===== config.mk =====
export PLATFORM = ihp-sg13g2
export DESIGN_NAME = instruction_fetch_unit
export DESIGN_NICKNAME = d
export VERILOG_FILES = /design/src/rtl/instruction_fetch_unit.sv
export SDC_FILE = /design/constraint.sdc
export NUM_CORES = 1
export LEC_CHECK = 0
export BUFFER_PORTS_ARGS = -buffer_cell sg13g2_buf_2
export CAP_MARGIN = 20
export CORE_MARGIN = 22
export CORE_UTILIZATION = 54
export DETAILED_ROUTE_END_ITERATION = 6
export PLACE_DENSITY = 0.84
export SYNTH_ARGS = -nofsm -noshare
export SYNTH_HDL_FRONTEND = slang
export SYNTH_SLANG_ARGS = --single-unit
export TNS_END_PERCENT = 50

===== constraint.sdc =====
create_clock -name Clk -period 1.86 [get_ports Clk]
set_clock_uncertainty 0.05 [all_clocks]
set_input_delay 0.558 -clock Clk [delete_from_list [all_inputs] [get_ports Clk]]
set_output_delay 0.558 -clock Clk [all_outputs]
set_load 0.005 [all_outputs]

===== src/rtl/instruction_fetch_unit.sv =====
// instruction_fetch_unit
// Instruction-fetch stage feeding the IF/ID pipeline register. It owns the
// program counter and keeps at most one read outstanding to a
// variable-latency instruction memory. Each returned word is held in a
// one-entry fetch buffer. Hazard stalls are honoured, and redirects from
// later stages steer the fetch stream.
//
// Optional feature: define IFU_PERF_COUNT_EN to build a 32-bit counter of
// instructions consumed by IF/ID. Without the macro, FetchCount is tied to 0.
module instruction_fetch_unit #(
  parameter logic [31:0] RESET_PC = 32'h0000_0000
) (
  input  logic        Clk,
  input  logic        Rst_n,
  input  logic        Stall,
  input  logic        Redirect,
  input  logic [31:0] RedirectTarget,
  output logic        MemReq,
  output logic [31:0] MemAddr,
  input  logic        MemValid,
  input  logic [31:0] MemRdata,
  output logic [31:0] PCAddOut,
  output logic [31:0] InstructionOut,
  output logic [31:0] DisplayOut,
  output logic        FetchValid,
  output logic [31:0] FetchCount
);

  typedef enum logic [1:0] {
    IDLE  = 2'd0,
    REQ   = 2'd1,
    FULL  = 2'd2,
    DRAIN = 2'd3
  } state_t;

  state_t      state;
  logic [31:0] pc;
  logic [31:0] fetch_addr;
  logic [31:0] buf_instr;
  logic [31:0] buf_pc;
  logic [31:0] buf_pc_add;
  logic        buf_valid;
  logic        mem_req;

  // Redirect targets are always word aligned, so the low two bits are masked off.
  logic [31:0] target;
  logic [31:0] fetch_addr_plus4;

  assign target           = RedirectTarget & 32'hFFFF_FFFC;
  assign fetch_addr_plus4 = fetch_addr + 32'd4;

  // Fetch FSM: PC, the outstanding request address and the fetch buffer.
  // Buffer fields are zeroed whenever the buffer is emptied, so IF/ID sees a NOP bubble.
  always_ff @(posedge Clk or negedge Rst_n) begin
    if (!Rst_n) begin
      state      <= IDLE;
      pc         <= RESET_PC;
      fetch_addr <= RESET_PC;
      buf_instr  <= 32'd0;
      buf_pc     <= 32'd0;
      buf_pc_add <= 32'd0;
      buf_valid  <= 1'b0;
      mem_req    <= 1'b0;
    end else begin
      case (state)
        IDLE: begin
          state   <= REQ;
          mem_req <= 1'b1;
          if (Redirect) begin
            pc         <= target;
            fetch_addr <= target;
          end else begin
            fetch_addr <= pc;
          end
        end

        REQ: begin
          if (Redirect) begin
            pc <= target;
            if (MemValid) begin
              fetch_addr <= target;
            end else begin
              state <= DRAIN;
            end
          end else if (MemValid) begin
            buf_instr  <= MemRdata;
            buf_pc     <= fetch_addr;
            buf_pc_add <= fetch_addr_plus4;
            buf_valid  <= 1'b1;
            pc         <= fetch_addr_plus4;
            mem_req    <= 1'b0;
            state      <= FULL;
          end
        end

        DRAIN: begin
          if (Redirect) begin
            pc <= target;
          end
          if (MemValid) begin
            fetch_addr <= Redirect ? target : pc;
            state      <= REQ;
          end
        end

        FULL: begin
          if (Redirect || !Stall) begin
            buf_instr  <= 32'd0;
            buf_pc     <= 32'd0;
            buf_pc_add <= 32'd0;
            buf_valid  <= 1'b0;
            mem_req    <= 1'b1;
            state      <= REQ;
            if (Redirect) begin
              pc         <= target;
              fetch_addr <= target;
            end else begin
              fetch_addr <= pc;
            end
          end
        end

        default: begin
          state   <= IDLE;
          mem_req <= 1'b0;
        end
      endcase
    end
  end

  assign MemReq         = mem_req;
  assign MemAddr        = fetch_addr;
  assign FetchValid     = buf_valid;
  assign InstructionOut = buf_instr;
  assign DisplayOut     = buf_pc;
  assign PCAddOut       = buf_pc_add;

`ifdef IFU_PERF_COUNT_EN
  logic [31:0] fetch_count;
  logic        consume;

  assign consume = (state == FULL) && !Stall && !Redirect;

  // Consumed-instruction counter: one tick per edge where IF/ID takes the buffered word.
  always_ff @(posedge Clk or negedge Rst_n) begin
    if (!Rst_n) begin
      fetch_count <= 32'd0;
    end else if (consume) begin
      fetch_count <= fetch_count + 32'd1;
    end
  end

  assign FetchCount = fetch_count;
`else
  assign FetchCount = 32'd0;
`endif

endmodule


===== ihp-sg13g2_excerpts/config.mk =====
# Some lines of ihp-sg13g2/config.mk
# The design's config.mk overrides what is set with ?=.
export DONT_USE_CELLS += \
sg13g2_lgcp_1 \
sg13g2_sighold \
sg13g2_slgcp_1 \
sg13g2_dfrbp_2
export MIN_ROUTING_LAYER    ?= Metal2
export MAX_ROUTING_LAYER    ?= Metal5

===== ihp-sg13g2_excerpts/tech.lef =====
# Some lines of ihp-sg13g2/lef/sg13g2_tech.lef
LAYER Metal1
  TYPE ROUTING ;
  DIRECTION HORIZONTAL ;
  PITCH 0.42 ;
  WIDTH 0.16 ;
END Metal1
LAYER Metal2
  TYPE ROUTING ;
  DIRECTION VERTICAL ;
  PITCH 0.48 ;
  WIDTH 0.20 ;
END Metal2
LAYER Metal3
  TYPE ROUTING ;
  DIRECTION HORIZONTAL ;
  PITCH 0.42 ;
  WIDTH 0.20 ;
END Metal3
LAYER Metal4
  TYPE ROUTING ;
  DIRECTION VERTICAL ;
  PITCH 0.48 ;
  WIDTH 0.20 ;
END Metal4
LAYER Metal5
  TYPE ROUTING ;
  DIRECTION HORIZONTAL ;
  PITCH 0.42 ;
  WIDTH 0.20 ;
END Metal5
# Some lines of ihp-sg13g2/lef/sg13g2_stdcell.lef
SITE CoreSite
  CLASS CORE ;
  SIZE 0.48 BY 3.78 ;
END CoreSite

===== ihp-sg13g2_excerpts/setRC.tcl =====
# Some lines of ihp-sg13g2/setRC.tcl
# Resistance in kohm and capacitance in pF, per um of wire. Final timing uses extracted values instead.
set_layer_rc -layer Metal2 -resistance 2.53519E-03 -capacitance 1.69121E-04
set_layer_rc -layer Metal3 -resistance 1.54329E-03 -capacitance 1.82832E-04
set_layer_rc -layer Metal4 -resistance 6.31424E-04 -capacitance 1.66454E-04
set_layer_rc -layer Metal5 -resistance 6.84051E-04 -capacitance 8.57431E-05
set_wire_rc -signal -resistance 2.07259E-03 -capacitance 1.73072E-04
set_wire_rc -clock -resistance 2.48603E-03 -capacitance 1.44812E-04

===== ihp-sg13g2_excerpts/cells.lib =====
/* An excerpt, not the whole library; the values are those that the flow read. It holds, for a
   selection of cell families, the type with the most instances after synthesis of run 1. Some cells
   of the worst setup path after layout of run 1 are included. Some of that path's arcs have their
   delay table, in full. Further tables are examples, with their first few index points only. Other
   cells, attributes and tables are omitted. */
/* ihp-sg13g2/lib/sg13g2_stdcell_typ_1p20V_25C.lib */
library (sg13g2_stdcell_typ_1p20V_25C) {
  delay_model : table_lookup;
  capacitive_load_unit (1,pf);
  leakage_power_unit : "1pW";
  time_unit : "1ns";
  voltage_unit : "1V";
  input_threshold_pct_fall : 50;
  input_threshold_pct_rise : 50;
  nom_temperature : 25;
  nom_voltage : 1.2;
  output_threshold_pct_fall : 50;
  output_threshold_pct_rise : 50;
  slew_lower_threshold_pct_fall : 20;
  slew_lower_threshold_pct_rise : 20;
  slew_upper_threshold_pct_fall : 80;
  slew_upper_threshold_pct_rise : 80;
  operating_conditions (sg13g2_stdcell_typ_1p20V_25C) {
    process : 1;
    temperature : 25;
    voltage : 1.2;
  }
  lu_table_template (TIMING_DELAY_7x7ds1) {
    variable_1 : input_net_transition;
    variable_2 : total_output_net_capacitance;
  }
  power_lut_template (passive_POWER_7x1ds1) {
    variable_1 : input_transition_time;
  }
  cell (sg13g2_a21o_1) {
    area : 12.7008;
    cell_leakage_power : 158.296;
    pin (X) {
      direction : "output";
      function : "((A1*A2)+B1)";
    }
    pin (A1) {
      direction : "input";
      capacitance : 0.00271758;
      rise_capacitance : 0.00270998;
      fall_capacitance : 0.00272519;
    }
    pin (A2) {
      direction : "input";
      capacitance : 0.00280734;
      rise_capacitance : 0.00285139;
      fall_capacitance : 0.00276328;
    }
    pin (B1) {
      direction : "input";
      capacitance : 0.00263163;
      rise_capacitance : 0.00269596;
      fall_capacitance : 0.00256731;
    }
  }
  cell (sg13g2_buf_1) {
    area : 7.2576;
    cell_leakage_power : 110.317;
    pin (X) {
      direction : "output";
      function : "A";
    }
    pin (A) {
      direction : "input";
      capacitance : 0.00226339;
      rise_capacitance : 0.00229273;
      fall_capacitance : 0.00223405;
    }
  }
  cell (sg13g2_dfrbpq_1) {
    area : 48.9888;
    cell_leakage_power : 510.516;
    pin (Q) {
      direction : "output";
      function : "IQ";
      timing () {
        related_pin : "CLK";
        timing_sense : non_unate;
        timing_type : rising_edge;
        cell_rise (TIMING_DELAY_7x7ds1) {
          index_1 ("0.0186, 0.0966, 0.174, 0.3294, 0.6408, 1.263, 2.5074");
          index_2 ("0.001, 0.0234, 0.039, 0.0648, 0.108, 0.18, 0.3");
          values ( \
            "0.156312, 0.221556, 0.264872, 0.336742, 0.456284, 0.655461, 0.98727", \
            "0.193883, 0.259702, 0.303134, 0.374646, 0.494267, 0.693571, 1.02603", \
            "0.219552, 0.28525, 0.328671, 0.400172, 0.519756, 0.718981, 1.05283", \
            "0.258003, 0.323679, 0.367198, 0.438686, 0.558207, 0.75734, 1.0894", \
            "0.313349, 0.378983, 0.422406, 0.494019, 0.613563, 0.812697, 1.14462", \
            "0.389671, 0.455303, 0.498808, 0.570266, 0.689911, 0.889149, 1.22102", \
            "0.492522, 0.55849, 0.601935, 0.673454, 0.793027, 0.992345, 1.32417" \
          );
        }
      }
    }
    pin (CLK) {
      direction : "input";
      capacitance : 0.00276968;
      rise_capacitance : 0.00296935;
      fall_capacitance : 0.00253673;
      internal_power () {
        rise_power (passive_POWER_7x1ds1) {
          index_1 ("0.0186, 0.0966");
          values ( \
            "0.0110468, 0.0106605" \
          );
        }
      }
    }
    pin (D) {
      direction : "input";
      capacitance : 0.00141962;
      rise_capacitance : 0.00140953;
      fall_capacitance : 0.00142972;
    }
    pin (RESET_B) {
      direction : "input";
      capacitance : 0.00508666;
      rise_capacitance : 0.00509659;
      fall_capacitance : 0.00507838;
    }
    ff (IQ,IQN) {
      clear : "RESET_B'";
      clocked_on : "CLK";
      next_state : "D";
    }
  }
  cell (sg13g2_mux2_1) {
    area : 18.144;
    cell_leakage_power : 246.339;
    pin (X) {
      direction : "output";
      function : "(!S*A0)+(S*A1)";
    }
    pin (A0) {
      direction : "input";
      capacitance : 0.00278055;
      rise_capacitance : 0.00282301;
      fall_capacitance : 0.00273808;
    }
    pin (A1) {
      direction : "input";
      capacitance : 0.00288461;
      rise_capacitance : 0.0029269;
      fall_capacitance : 0.00284232;
    }
    pin (S) {
      direction : "input";
      capacitance : 0.00505031;
      rise_capacitance : 0.00509659;
      fall_capacitance : 0.00500403;
    }
  }
  cell (sg13g2_nand3_1) {
    area : 9.072;
    cell_leakage_power : 87.1848;
    pin (Y) {
      direction : "output";
      function : "!(A*B*C)";
      timing () {
        related_pin : "A";
        timing_sense : negative_unate;
        timing_type : combinational;
        cell_fall (TIMING_DELAY_7x7ds1) {
          index_1 ("0.0186, 0.0966, 0.174, 0.3294, 0.6408, 1.263, 2.5074");
          index_2 ("0.001, 0.0234, 0.039, 0.0648, 0.108, 0.18, 0.3");
          values ( \
            "0.0439296, 0.180243, 0.273306, 0.426913, 0.684112, 1.11264, 1.82685", \
            "0.0694206, 0.217081, 0.310674, 0.464647, 0.722055, 1.15111, 1.86538", \
            "0.0856332, 0.252329, 0.347774, 0.502035, 0.759518, 1.18809, 1.90242", \
            "0.108146, 0.311207, 0.416124, 0.575859, 0.834069, 1.2623, 1.97746", \
            "0.140848, 0.401689, 0.527262, 0.708536, 0.98259, 1.41476, 2.12781", \
            "0.187646, 0.531913, 0.692326, 0.915855, 1.23504, 1.70455, 2.43509", \
            "0.254861, 0.712685, 0.926169, 1.21319, 1.61689, 2.17871, 2.99382" \
          );
        }
      }
    }
    pin (A) {
      direction : "input";
      capacitance : 0.00287977;
      rise_capacitance : 0.00291574;
      fall_capacitance : 0.0028438;
    }
    pin (B) {
      direction : "input";
      capacitance : 0.00300949;
      rise_capacitance : 0.00311491;
      fall_capacitance : 0.00290407;
    }
    pin (C) {
      direction : "input";
      capacitance : 0.00297917;
      rise_capacitance : 0.00310025;
      fall_capacitance : 0.00285809;
    }
  }
  cell (sg13g2_o21ai_1) {
    area : 9.072;
    pin (Y) {
      direction : "output";
      function : "!((A1+A2)*B1)";
      timing () {
        related_pin : "A1";
        timing_sense : negative_unate;
        timing_type : combinational;
        cell_rise (TIMING_DELAY_7x7ds1) {
          index_1 ("0.0186, 0.0966, 0.174, 0.3294, 0.6408, 1.263, 2.5074");
          index_2 ("0.001, 0.0234, 0.039, 0.0648, 0.108, 0.18, 0.3");
          values ( \
            "0.0668415, 0.223627, 0.330984, 0.508018, 0.804765, 1.29807, 2.12143", \
            "0.0953483, 0.256032, 0.363672, 0.540956, 0.837477, 1.33134, 2.15476", \
            "0.113884, 0.283765, 0.391799, 0.569293, 0.86581, 1.36012, 2.18272", \
            "0.14018, 0.334521, 0.447091, 0.626565, 0.923634, 1.41808, 2.24234", \
            "0.177062, 0.419033, 0.545726, 0.737104, 1.04045, 1.5361, 2.35958", \
            "0.230108, 0.545586, 0.69841, 0.92049, 1.25197, 1.76604, 2.59242", \
            "0.311662, 0.729801, 0.929623, 1.20332, 1.59581, 2.17108, 3.04503" \
          );
        }
      }
    }
    pin (A1) {
      direction : "input";
      capacitance : 0.00337155;
      rise_capacitance : 0.00346418;
      fall_capacitance : 0.00327892;
    }
    pin (A2) {
      direction : "input";
      capacitance : 0.0033406;
      rise_capacitance : 0.00352754;
      fall_capacitance : 0.00315366;
    }
    pin (B1) {
      direction : "input";
      capacitance : 0.00320963;
      rise_capacitance : 0.00329962;
      fall_capacitance : 0.00311964;
    }
  }
}

* Word-level counts from Yosys, hierarchy flattened
Cells that the tools add are included.
** Storage, ports and cells
- Register bits after elaboration :: 164
- Output and inout port bits :: 162
- Word-level logic and storage cells :: 62
- Bits of input ports :: 69
** Cells by class
- Eq/ne operators :: 10
- Reduce and logical (&&, ||, !) cells :: 11
- Add/subtract/negate cells :: 1
- Muxes and demuxes :: 32
** Operators with widths (count)
- 32-bit 2-to-1 mux :: 13
- 32-bit case mux with 2 select lines :: 3
- 32-bit case mux with 4 select lines :: 1
- 32-bit case mux with 3 select lines :: 1
- 32-bit by 3-bit adder with 32-bit output (second input constant) :: 1
- 4-bit AND reduction :: 4
- 2-bit 2-to-1 mux :: 5
- 2-bit != test (second input constant) :: 5
- 2-bit case mux with 4 select lines :: 1
- 1-bit 2-to-1 mux :: 6
- 3-bit != test (second input constant) :: 2
- 2-bit == test (second input constant) :: 2
- 1-bit case mux with 3 select lines :: 1
- 3-bit nonzero test :: 1
- 2-bit by 1-bit == test with 1-bit output (second input constant) :: 1
- 2-bit logical NOT :: 1
- 1-bit case mux with 2 select lines :: 1
- 2-bit AND reduction :: 1
- 2-bit nonzero test :: 1
- 2-bit OR reduction :: 1
- 1-bit logical NOT :: 1
- 1-bit logical OR :: 1

* Logic depth before layout (Yosys ltp)
Gate-level depths: netlist of run 1.
- Word-level depth :: 4
- Gate-level depth with buffers :: 8
- Mapped depth without buffers :: 4

* Worst setup path before layout of run 1
No wires, ideal clock.
- Path type :: in2reg
- Start point :: input port Redirect
- End point :: register fetch_addr[17] (netlist: MemAddr[17])
- Slack :: 0.365 ns
- Arrival time :: 1.322 ns
- Data required time :: 1.687 ns
- Cell stages on the path :: 6
- Buffers on the path :: 3
- Library setup time :: 0.123 ns
- Cells stage by stage :: buf_2 buf_2 nor2_2 buf_2 mux2_1 mux2_2
** On the way
- Word-level cells in the longest chain between the ends :: 3
- Elaborated cells on any way between the ends :: 8
- Classes of those cells :: eq/ne: 2; mux: 4; reduce/logical: 2
** RTL lines
- start, declared :: line 16 : input logic Redirect,
- 32-bit 2-to-1 mux / 1-bit logical OR (equally long branches)
- 32-bit 2-to-1 mux, or another cell as far along
- 32-bit case mux with 4 select lines / 4-bit AND reduction (equally long branches)
- end signal, assigned :: line 71 : fetch_addr <= target;
- end signal, assigned :: line 73 : fetch_addr <= pc;
- end signal, assigned :: line 81 : fetch_addr <= target;
- end, declared :: line 38 : logic [31:0] fetch_addr;
Several ways; a longest one is shown, not always the timed one. The select of a mux whose other input is x is not followed.
A chain may end at the register's enable or synchronous reset.

* Worst setup path after layout of run 1
- Start point :: register fetch_addr[7] (netlist: MemAddr[7])
- End point :: register pc[21]
** On the way
- Word-level cells in the longest chain between the ends :: 4
** RTL lines
- 32-bit by 3-bit adder with 32-bit output :: line 50 : assign fetch_addr_plus4 = fetch_addr + 32'd4;
- 32-bit 2-to-1 mux :: line 85 : end else if (MemValid) begin
- 32-bit 2-to-1 mux :: line 78 : if (Redirect) begin
- 32-bit case mux with 3 select lines :: line 65 : case (state)
- end signal, assigned :: line 70 : pc <= target;
- end signal, assigned :: line 79 : pc <= target;
- end signal, assigned :: line 90 : pc <= fetch_addr_plus4;
- end, declared :: line 37 : logic [31:0] pc;
Every way passes these cells. The select of a mux whose other input is x is not followed.

* The excerpt's cells in the synthesized netlist of run 1
** Cells by type
- dfrbpq_1 :: count 162, area of all instances 7936.2 um2
- nand3_1 :: count 73, area of all instances 662.3 um2
- mux2_1 :: count 66, area of all instances 1197.5 um2
- a21o_1 :: count 61, area of all instances 774.7 um2
- buf_1 :: count 57, area of all instances 413.7 um2
- o21ai_1 :: count 55, area of all instances 499.0 um2
- types not in the excerpt (26) :: count 297, area of all instances 3009.2 um2
- total :: count 771, area of all instances 14492.6 um2

* Worst setup path after layout of run 1, arc by arc
With extracted wires. A load is pins plus wire; the timer also models wire resistance, so a delay can differ from the table's value at that load.
** Launch
- Path type :: reg2reg
- Launch clock arrival :: 0.3699 ns
** Arc by arc
- dfrbpq_1 :: pins CLK -> Q, edge in and out rise -> rise, wire delay to the input 0.0000 ns, input slew 0.0261 ns, load 0.0240 pF, arc delay 0.2267 ns
- and2_1 :: pins B -> X, edge in and out rise -> rise, wire delay to the input 0.0004 ns, input slew 0.1034 ns, load 0.0396 pF, arc delay 0.2184 ns
- nand3_1 :: pins B -> Y, edge in and out rise -> fall, wire delay to the input 0.0003 ns, input slew 0.1674 ns, load 0.0490 pF, arc delay 0.4053 ns
- buf_1 :: pins A -> X, edge in and out fall -> fall, wire delay to the input 0.0020 ns, input slew 0.4158 ns, load 0.0318 pF, arc delay 0.2252 ns
- o21ai_1 :: pins A1 -> Y, edge in and out fall -> rise, wire delay to the input 0.0003 ns, input slew 0.1079 ns, load 0.0097 pF, arc delay 0.1608 ns
- nand3_1 :: pins A -> Y, edge in and out rise -> fall, wire delay to the input 0.0001 ns, input slew 0.1352 ns, load 0.0075 pF, arc delay 0.1232 ns
** At the end point
- Arrival time :: 1.7326 ns
- Data required time :: 2.0395 ns
- Slack :: 0.3069 ns

==> impl_metrics.py, run 1 <==
metrics = {
    "cells_and_area": {
        "final_common_cell": "buf_2",
        "synthToLayoutAreaGrowth_pct": 24.3,
        "final_cell_area_sq_mm": 0.0180,
        "nets": 1141,
        "fillers": 1253,
        "utilization": 0.677,
        "drive_above_1_share": 0.255,
        "n_antenna_cell": 0,
        "layout_common_cells": "212 x buf_2, 162 x dfrbpq_1, 103 x buf_1",
    },
    "worst_setup_path": {
        "setup.worst_path.start": "MemAddr[7]",
        "cpPeakStageDelay_ns": 0.41,
        "reg2reg_slack_ns": 0.31,
        "critPathKind": "register to register",
        "critPathMaxFanout": 8,
        "crit_cells": 5,
        "worstReg2RegEnd": "pc[21]",
        "crit_required_ns": 2.04,
        "cp_slowest_cell": "nand3_1",
        "startpoint_type": "register",
        "worstSetupEndpointType": "register",
        "endpoint": "pc[21]",
        "worst_r2r_path_depth": 5,
        "r2r-start": "MemAddr[7]",
        "crit_chain": "and2_1 -> nand3_1 -> buf_1 -> o21ai_1 -> nand3_1",
        "cp.arrival_ns": 1.73,
        "critPathTopFamily": "simple AND/OR/NAND/NOR gates",
        "crit_buf_inv": 1,
        "cp_common_cell": "nand3_1",
    },
    "timing": {
        "fmax_mhz": 644,
        "hold_viol": 0,
        "relSlewSlack": 0.834,
        "setup_viol": 0,
        "period_share": 0.835,
        "worst_pin_slew_ns": 0.416,
        "drv_fanout": 1,
        "fin_ws_ns": 0.307,
        "slew_viol_final": 0,
        "rsz0062_at_grt": "false",
        "setup-tns-final_ns": 0,
        "layout_min_cycle_time_ns": 1.55,
    },
    "routing": {
        "first_pass_iters": 4,
        "dr.first_iter.drc_count": 333,
        "drtAntennaViolNets": 0,
        "wl_per_cell_microns": 31.8,
        "vias_per_cell": 6.16,
        "vias": 6603,
        "routed_wl_mm": 34.0,
        "drcViolationCount": 0,
    },
    "global_routing": {
        "antenna_found_initial": 0,
        "track_usage": 0.103,
        "grt_overflow_total": 0,
        "grt_first_pass_wirelength_mm": 50.0,
        "first_global_vias": 6799,
        "grt_start_max_net_pins": 17,
    },
    "floorplanning": {
        "die_w_microns": 208,
        "well_tap_count": 0,
        "initial_utilization": 0.545,
        "rows": 43,
        "core_area_sq_mm": 0.0266,
        "ios": 231,
        "die_h_microns": 208,
        "fp.dieArea_sq_mm": 0.0432,
    },
    "yosys": {
        "yosys_warnings": 1,
        "synth_top_area_frac": 0.548,
        "synthesis.area_sq_mm": 0.0145,
        "avgSynthCellArea_sq_um": 18.8,
        "ys_top_cells_by_area": "dfrbpq_1 55%, mux2_1 8.3%, a21o_1 5.3%",
        "synth_top_area_cell": "dfrbpq_1",
        "synth_cell_type_count": 32,
        "syn_inst": 771,
        "ys_ff_latch": 162,
        "ys_seq_area_frac": 0.548,
    },
    "placed_design": {
        "place_ws_ns": 0.129,
        "finalWeightedCongestion": 0.555,
        "dp_hpwl_mm": 26.8,
        "port-buffer-count": 196,
        "dpl-instance-area_sq_mm": 0.0165,
    },
    "clock_tree": {
        "cts-buffers-inserted": 49,
        "cts_root_buffer": "buf_8",
        "cts_num_sinks": 162,
        "cts_tree": "done",
        "cts_resized": 0,
        "cts_buffer_depth": 3,
        "cts_setup_buffers": 0,
        "clk_pin_slew_ns": 0.03,
        "cts_hold_buf": 0,
        "clkLatencyLatePin_ns": 0.37,
        "h-tree-depth": 5,
    },
    "status": {
        "outcome": "finished, violations left",
        "violations": "max-fanout violations",
    },
    "pwr": {
        "p_leak_nw": 673,
        "peakVddDrop_uv": 12100,
        "cellPowerDensity_mw_per_mm2": 689,
    },
    "flow_run": {
        "maxCapViolations": 0,
    },
    "worst_hold_path": {
        "hp-class": "register to register",
    },
}
final cells by class:
type                            count  area [sq um]  area share
Sequential cell                   162          7940       0.441
Multi-Input combinational cell    481          5420       0.301
Timing Repair Buffer              322          2780       0.154
Clock buffer                       49          1500      0.0835
Tie cell                           32           232      0.0129
Inverter                           24           131     0.00725
Clock inverter                      2          10.9    0.000604
how the worst min path moves through the flow:
stage | from | endpoint | slack (ns) | cells past startpoint
floorplan | pc[0] | MemAddr[0] | 0.22 | 2
global route | PCAddOut[3] | PCAddOut[3] | 0.25 | 2
CTS | DisplayOut[7] | DisplayOut[7] | 0.24 | 2
finish | DisplayOut[7] | DisplayOut[7] | 0.24 | 2
global placement | pc[0] | MemAddr[0] | 0.23 | 2
detailed placement | DisplayOut[7] | DisplayOut[7] | 0.23 | 2
kinds of logic after synthesis:
group | count (synthesis) | share of synthesized area
AND/OR/NAND/NOR | 258 | 0.170
flip-flops | 162 | 0.548
AO/OA/AOI/OAI | 146 | 0.109
buffers and inverters | 127 | 0.0780
multiplexers | 67 | 0.0840
XOR/XNOR | 10 | 0.0100
other | 1 | 0.000501
state kept, by name, summed over array words and instances, names as in the netlist:
name            count
FetchValid          1
pc                 32
MemAddr            32
MemReq              1
PCAddOut           30
state               2
InstructionOut     32
DisplayOut         32
power breakdown:
group          switching, W  internal (W)
logic               0.00103       0.00116
registers          0.000456       0.00607
clock network       0.00113       0.00255
worst min-delay path, stage by stage, from the launching register on:
cell and delay [ns]:
dfrbpq_1 0.17, nand3_1 0.04, o21ai_1 0.04
synthesized netlist by cell type:
cell type	instances
nand2b_1	5
xnor2_1	5
tielo	1
buf_2	25
inv_1	24
nor2b_1	24
and4_1	4
nand3b_1	1
a21o_1	61
mux2_2	1
buf_4	15
nor2_1	6
nor4_2	1
and4_2	1
or4_1	14
nor3_1	28
nand4_1	17
o21ai_1	55
a21oi_1	7
nor4_1	2
nand3_1	73
xor2_1	5
or2_1	2
dfrbpq_1	162
mux2_1	66
nand2_1	23
and2_1	49
buf_1	57
and3_1	6
a22oi_1	23
nor2_2	2
buf_8	6
metal layers:
metal,global-route usage,routed length [microns],vias to the layer above
Metal1,-,-,3387
Metal5,0,0,-
Metal3,0.163,15200,179
Metal4,0.00250,1200,0
Metal2,0.258,17700,3037
stage by stage:
| step | total power, W | instances | hold WS [ns] |
|---|---|---|---|
| 5_1_grt | 0.0129 | 1072 | 0.249 |
| 3_5_place_dp | 0.00878 | 1021 | 0.230 |
| 6_report | 0.0124 | 1072 | 0.237 |
| 4_1_cts | 0.0125 | 1072 | 0.237 |
| 3_3_place_gp | 0.00869 | 1021 | 0.226 |
| 2_1_floorplan | 0.00759 | 802 | 0.217 |
Power figures use the tool's default switching activity.
==> inputs of run 2 (changes only) <==
Settings changed: CORE_UTILIZATION 54 to 48, PLACE_DENSITY 0.84 to 0.79.
Clock period 1.86 ns to 1.4 ns, I/O delays scaled along.
==> impl_metrics.py, run 2 (synthesis gave the netlist of run 1 again) <==
metrics = {
    "status": {
        "outcome": "finished, violations left",
        "violations": "max-fanout violations",
    },
    "routing": {
        "first_pass_iters": 5,
        "vias_per_cell": 6.10,
        "routed_wl_mm": 34.7,
        "drcViolationCount": 0,
        "vias": 6759,
        "dr.max_layer_used": "Metal4",
        "dr.first_iter.drc_count": 318,
        "drtAntennaViolNets": 0,
        "routed-wl-metal3_mm": 16.0,
        "wl_metal4_microns": 903,
        "metal2_length_mm": 17.8,
        "wl_per_cell_microns": 31.3,
    },
    "worst_setup_path": {
        "cp.arrival_ns": 1.49,
        "reg2reg_slack_ns": 0.08,
        "worstSetupEndpointType": "register",
        "critPathKind": "register to register",
        "startpoint_type": "register",
        "worst_r2r_path_depth": 6,
        "setup.worst_path.start": "MemAddr[22]",
        "critPathMaxFanout": 6,
        "crit_required_ns": 1.57,
        "r2r-start": "MemAddr[22]",
        "endpoint": "pc[31]",
        "worstReg2RegEnd": "pc[31]",
    },
    "global_routing": {
        "track_usage": 0.0961,
        "grt_first_pass_wirelength_mm": 52.1,
        "grt_start_max_net_pins": 17,
        "grt_overflow_total": 0,
        "first_global_vias": 7217,
        "antenna_found_initial": 0,
    },
    "floorplanning": {
        "initial_utilization": 0.492,
        "die_w_microns": 218,
        "ios": 231,
        "well_tap_count": 0,
        "rows": 45,
        "fp.dieArea_sq_mm": 0.0474,
        "die_h_microns": 218,
        "core_area_sq_mm": 0.0295,
    },
    "cells_and_area": {
        "nets": 1177,
        "final_common_cell": "buf_2",
        "layout_common_cells": "234 x buf_2, 161 x dfrbpq_1, 92 x buf_1",
        "synthToLayoutAreaGrowth_pct": 28.9,
        "drive_above_1_share": 0.290,
        "utilization": 0.634,
        "n_antenna_cell": 0,
    },
    "timing": {
        "rsz0062_at_grt": "true",
        "relSlewSlack": 0.876,
        "drv_fanout": 1,
        "hold_viol": 0,
        "hold_slack_ns": 0.185,
        "fmax_mhz": 756,
        "slew_viol_final": 0,
        "period_share": 0.945,
        "layout_min_cycle_time_ns": 1.32,
        "worst_pin_slew_ns": 0.311,
        "setup_viol": 0,
        "setup-tns-final_ns": 0,
    },
    "pwr": {
        "seqPwrFrac": 0.516,
        "peakVddDrop_uv": 16100,
        "power_switching_w": 0.00354,
        "switching_share": 0.212,
        "p_leak_nw": 823,
        "power.share.clock": 0.295,
        "p_total_w": 0.0167,
        "p_comb_frac": 0.189,
        "p_int_w": 0.0132,
        "cellPowerDensity_mw_per_mm2": 893,
    },
    "clock_tree": {
        "cts_hold_buf": 0,
        "cts_buffer_depth": 3,
        "h-tree-depth": 5,
        "cts_num_sinks": 162,
        "cts_root_buffer": "buf_8",
        "cts_tree": "done",
        "clk_pin_slew_ns": 0.03,
        "cts-buffers-inserted": 49,
        "clkLatencyLatePin_ns": 0.37,
    },
    "flow_run": {
        "maxCapViolations": 0,
    },
    "placed_design": {
        "port-buffer-count": 196,
        "dp_hpwl_mm": 27.5,
        "finalWeightedCongestion": 0.590,
    },
    "worst_hold_path": {
        "hold_depth": 3,
        "hp-class": "primary input to register",
    },
}
## run 2: repair_timing
action                     in CTS  in global routing
pin swaps                       2                  3
setup endpoints to repair       4                  6
setup buffers                   0                  1
gates resized for setup         3                  4
## run 2: layout make-up
type	count	area, sq um
clock buffer	49	1500
clock inverter	2	10.9
fill	1464	10800
inverter	24	131
multi-input combinational	481	5420
sequential	162	7940
tie	32	232
timing repair buffer	358	3450
## run 2: worst min path at each step
stage / start / end / slack, ns
2_1_floorplan: pc[0] / MemAddr[0] / 0.22
3_3_place_gp: PCAddOut[12] / PCAddOut[12] / 0.23
3_5_place_dp: PCAddOut[4] / PCAddOut[4] / 0.23
4_1_cts: RedirectTarget[8] / pc[8] / 0.15
5_1_grt: RedirectTarget[8] / pc[8] / 0.14
6_report: RedirectTarget[8] / pc[8] / 0.18
## run 2: power groups by stage
stage	Combinational (W)	Sequential, W	Clock (W)
after detailed placement	0.00316	0.00865	0
after global placement	0.00311	0.00861	0
after CTS	0.00320	0.00861	0.00497
final	0.00315	0.00861	0.00493
after global routing	0.00348	0.00872	0.00517
after floorplan	0.00153	0.00856	0
## run 2: stage by stage
stage | area, sq um | setup WS, ns | instances
floorplan | 14700 | 0.0429 | 802
global placement | 17200 | -0.0388 | 1056
detailed placement | 17200 | -0.0930 | 1056
CTS | 18700 | -0.00273 | 1107
global route | 18700 | -0.0253 | 1108
finish | 18700 | 0.0769 | 1108
## run 2: worst max-delay path, cell delays in order (launching register included)
cell and delay (ns):
dfrbpq_1 0.23, and4_2 0.26, nand4_1 0.14, buf_4 0.13, buf_1 0.11, o21ai_1 0.13
nand4_1 0.14
## run 2: layer usage
layer   global-route usage  up-vias
Metal5                   0        -
Metal4             0.00112        0
Metal3               0.160      178
Metal2               0.231     3133
Metal1                   -     3448
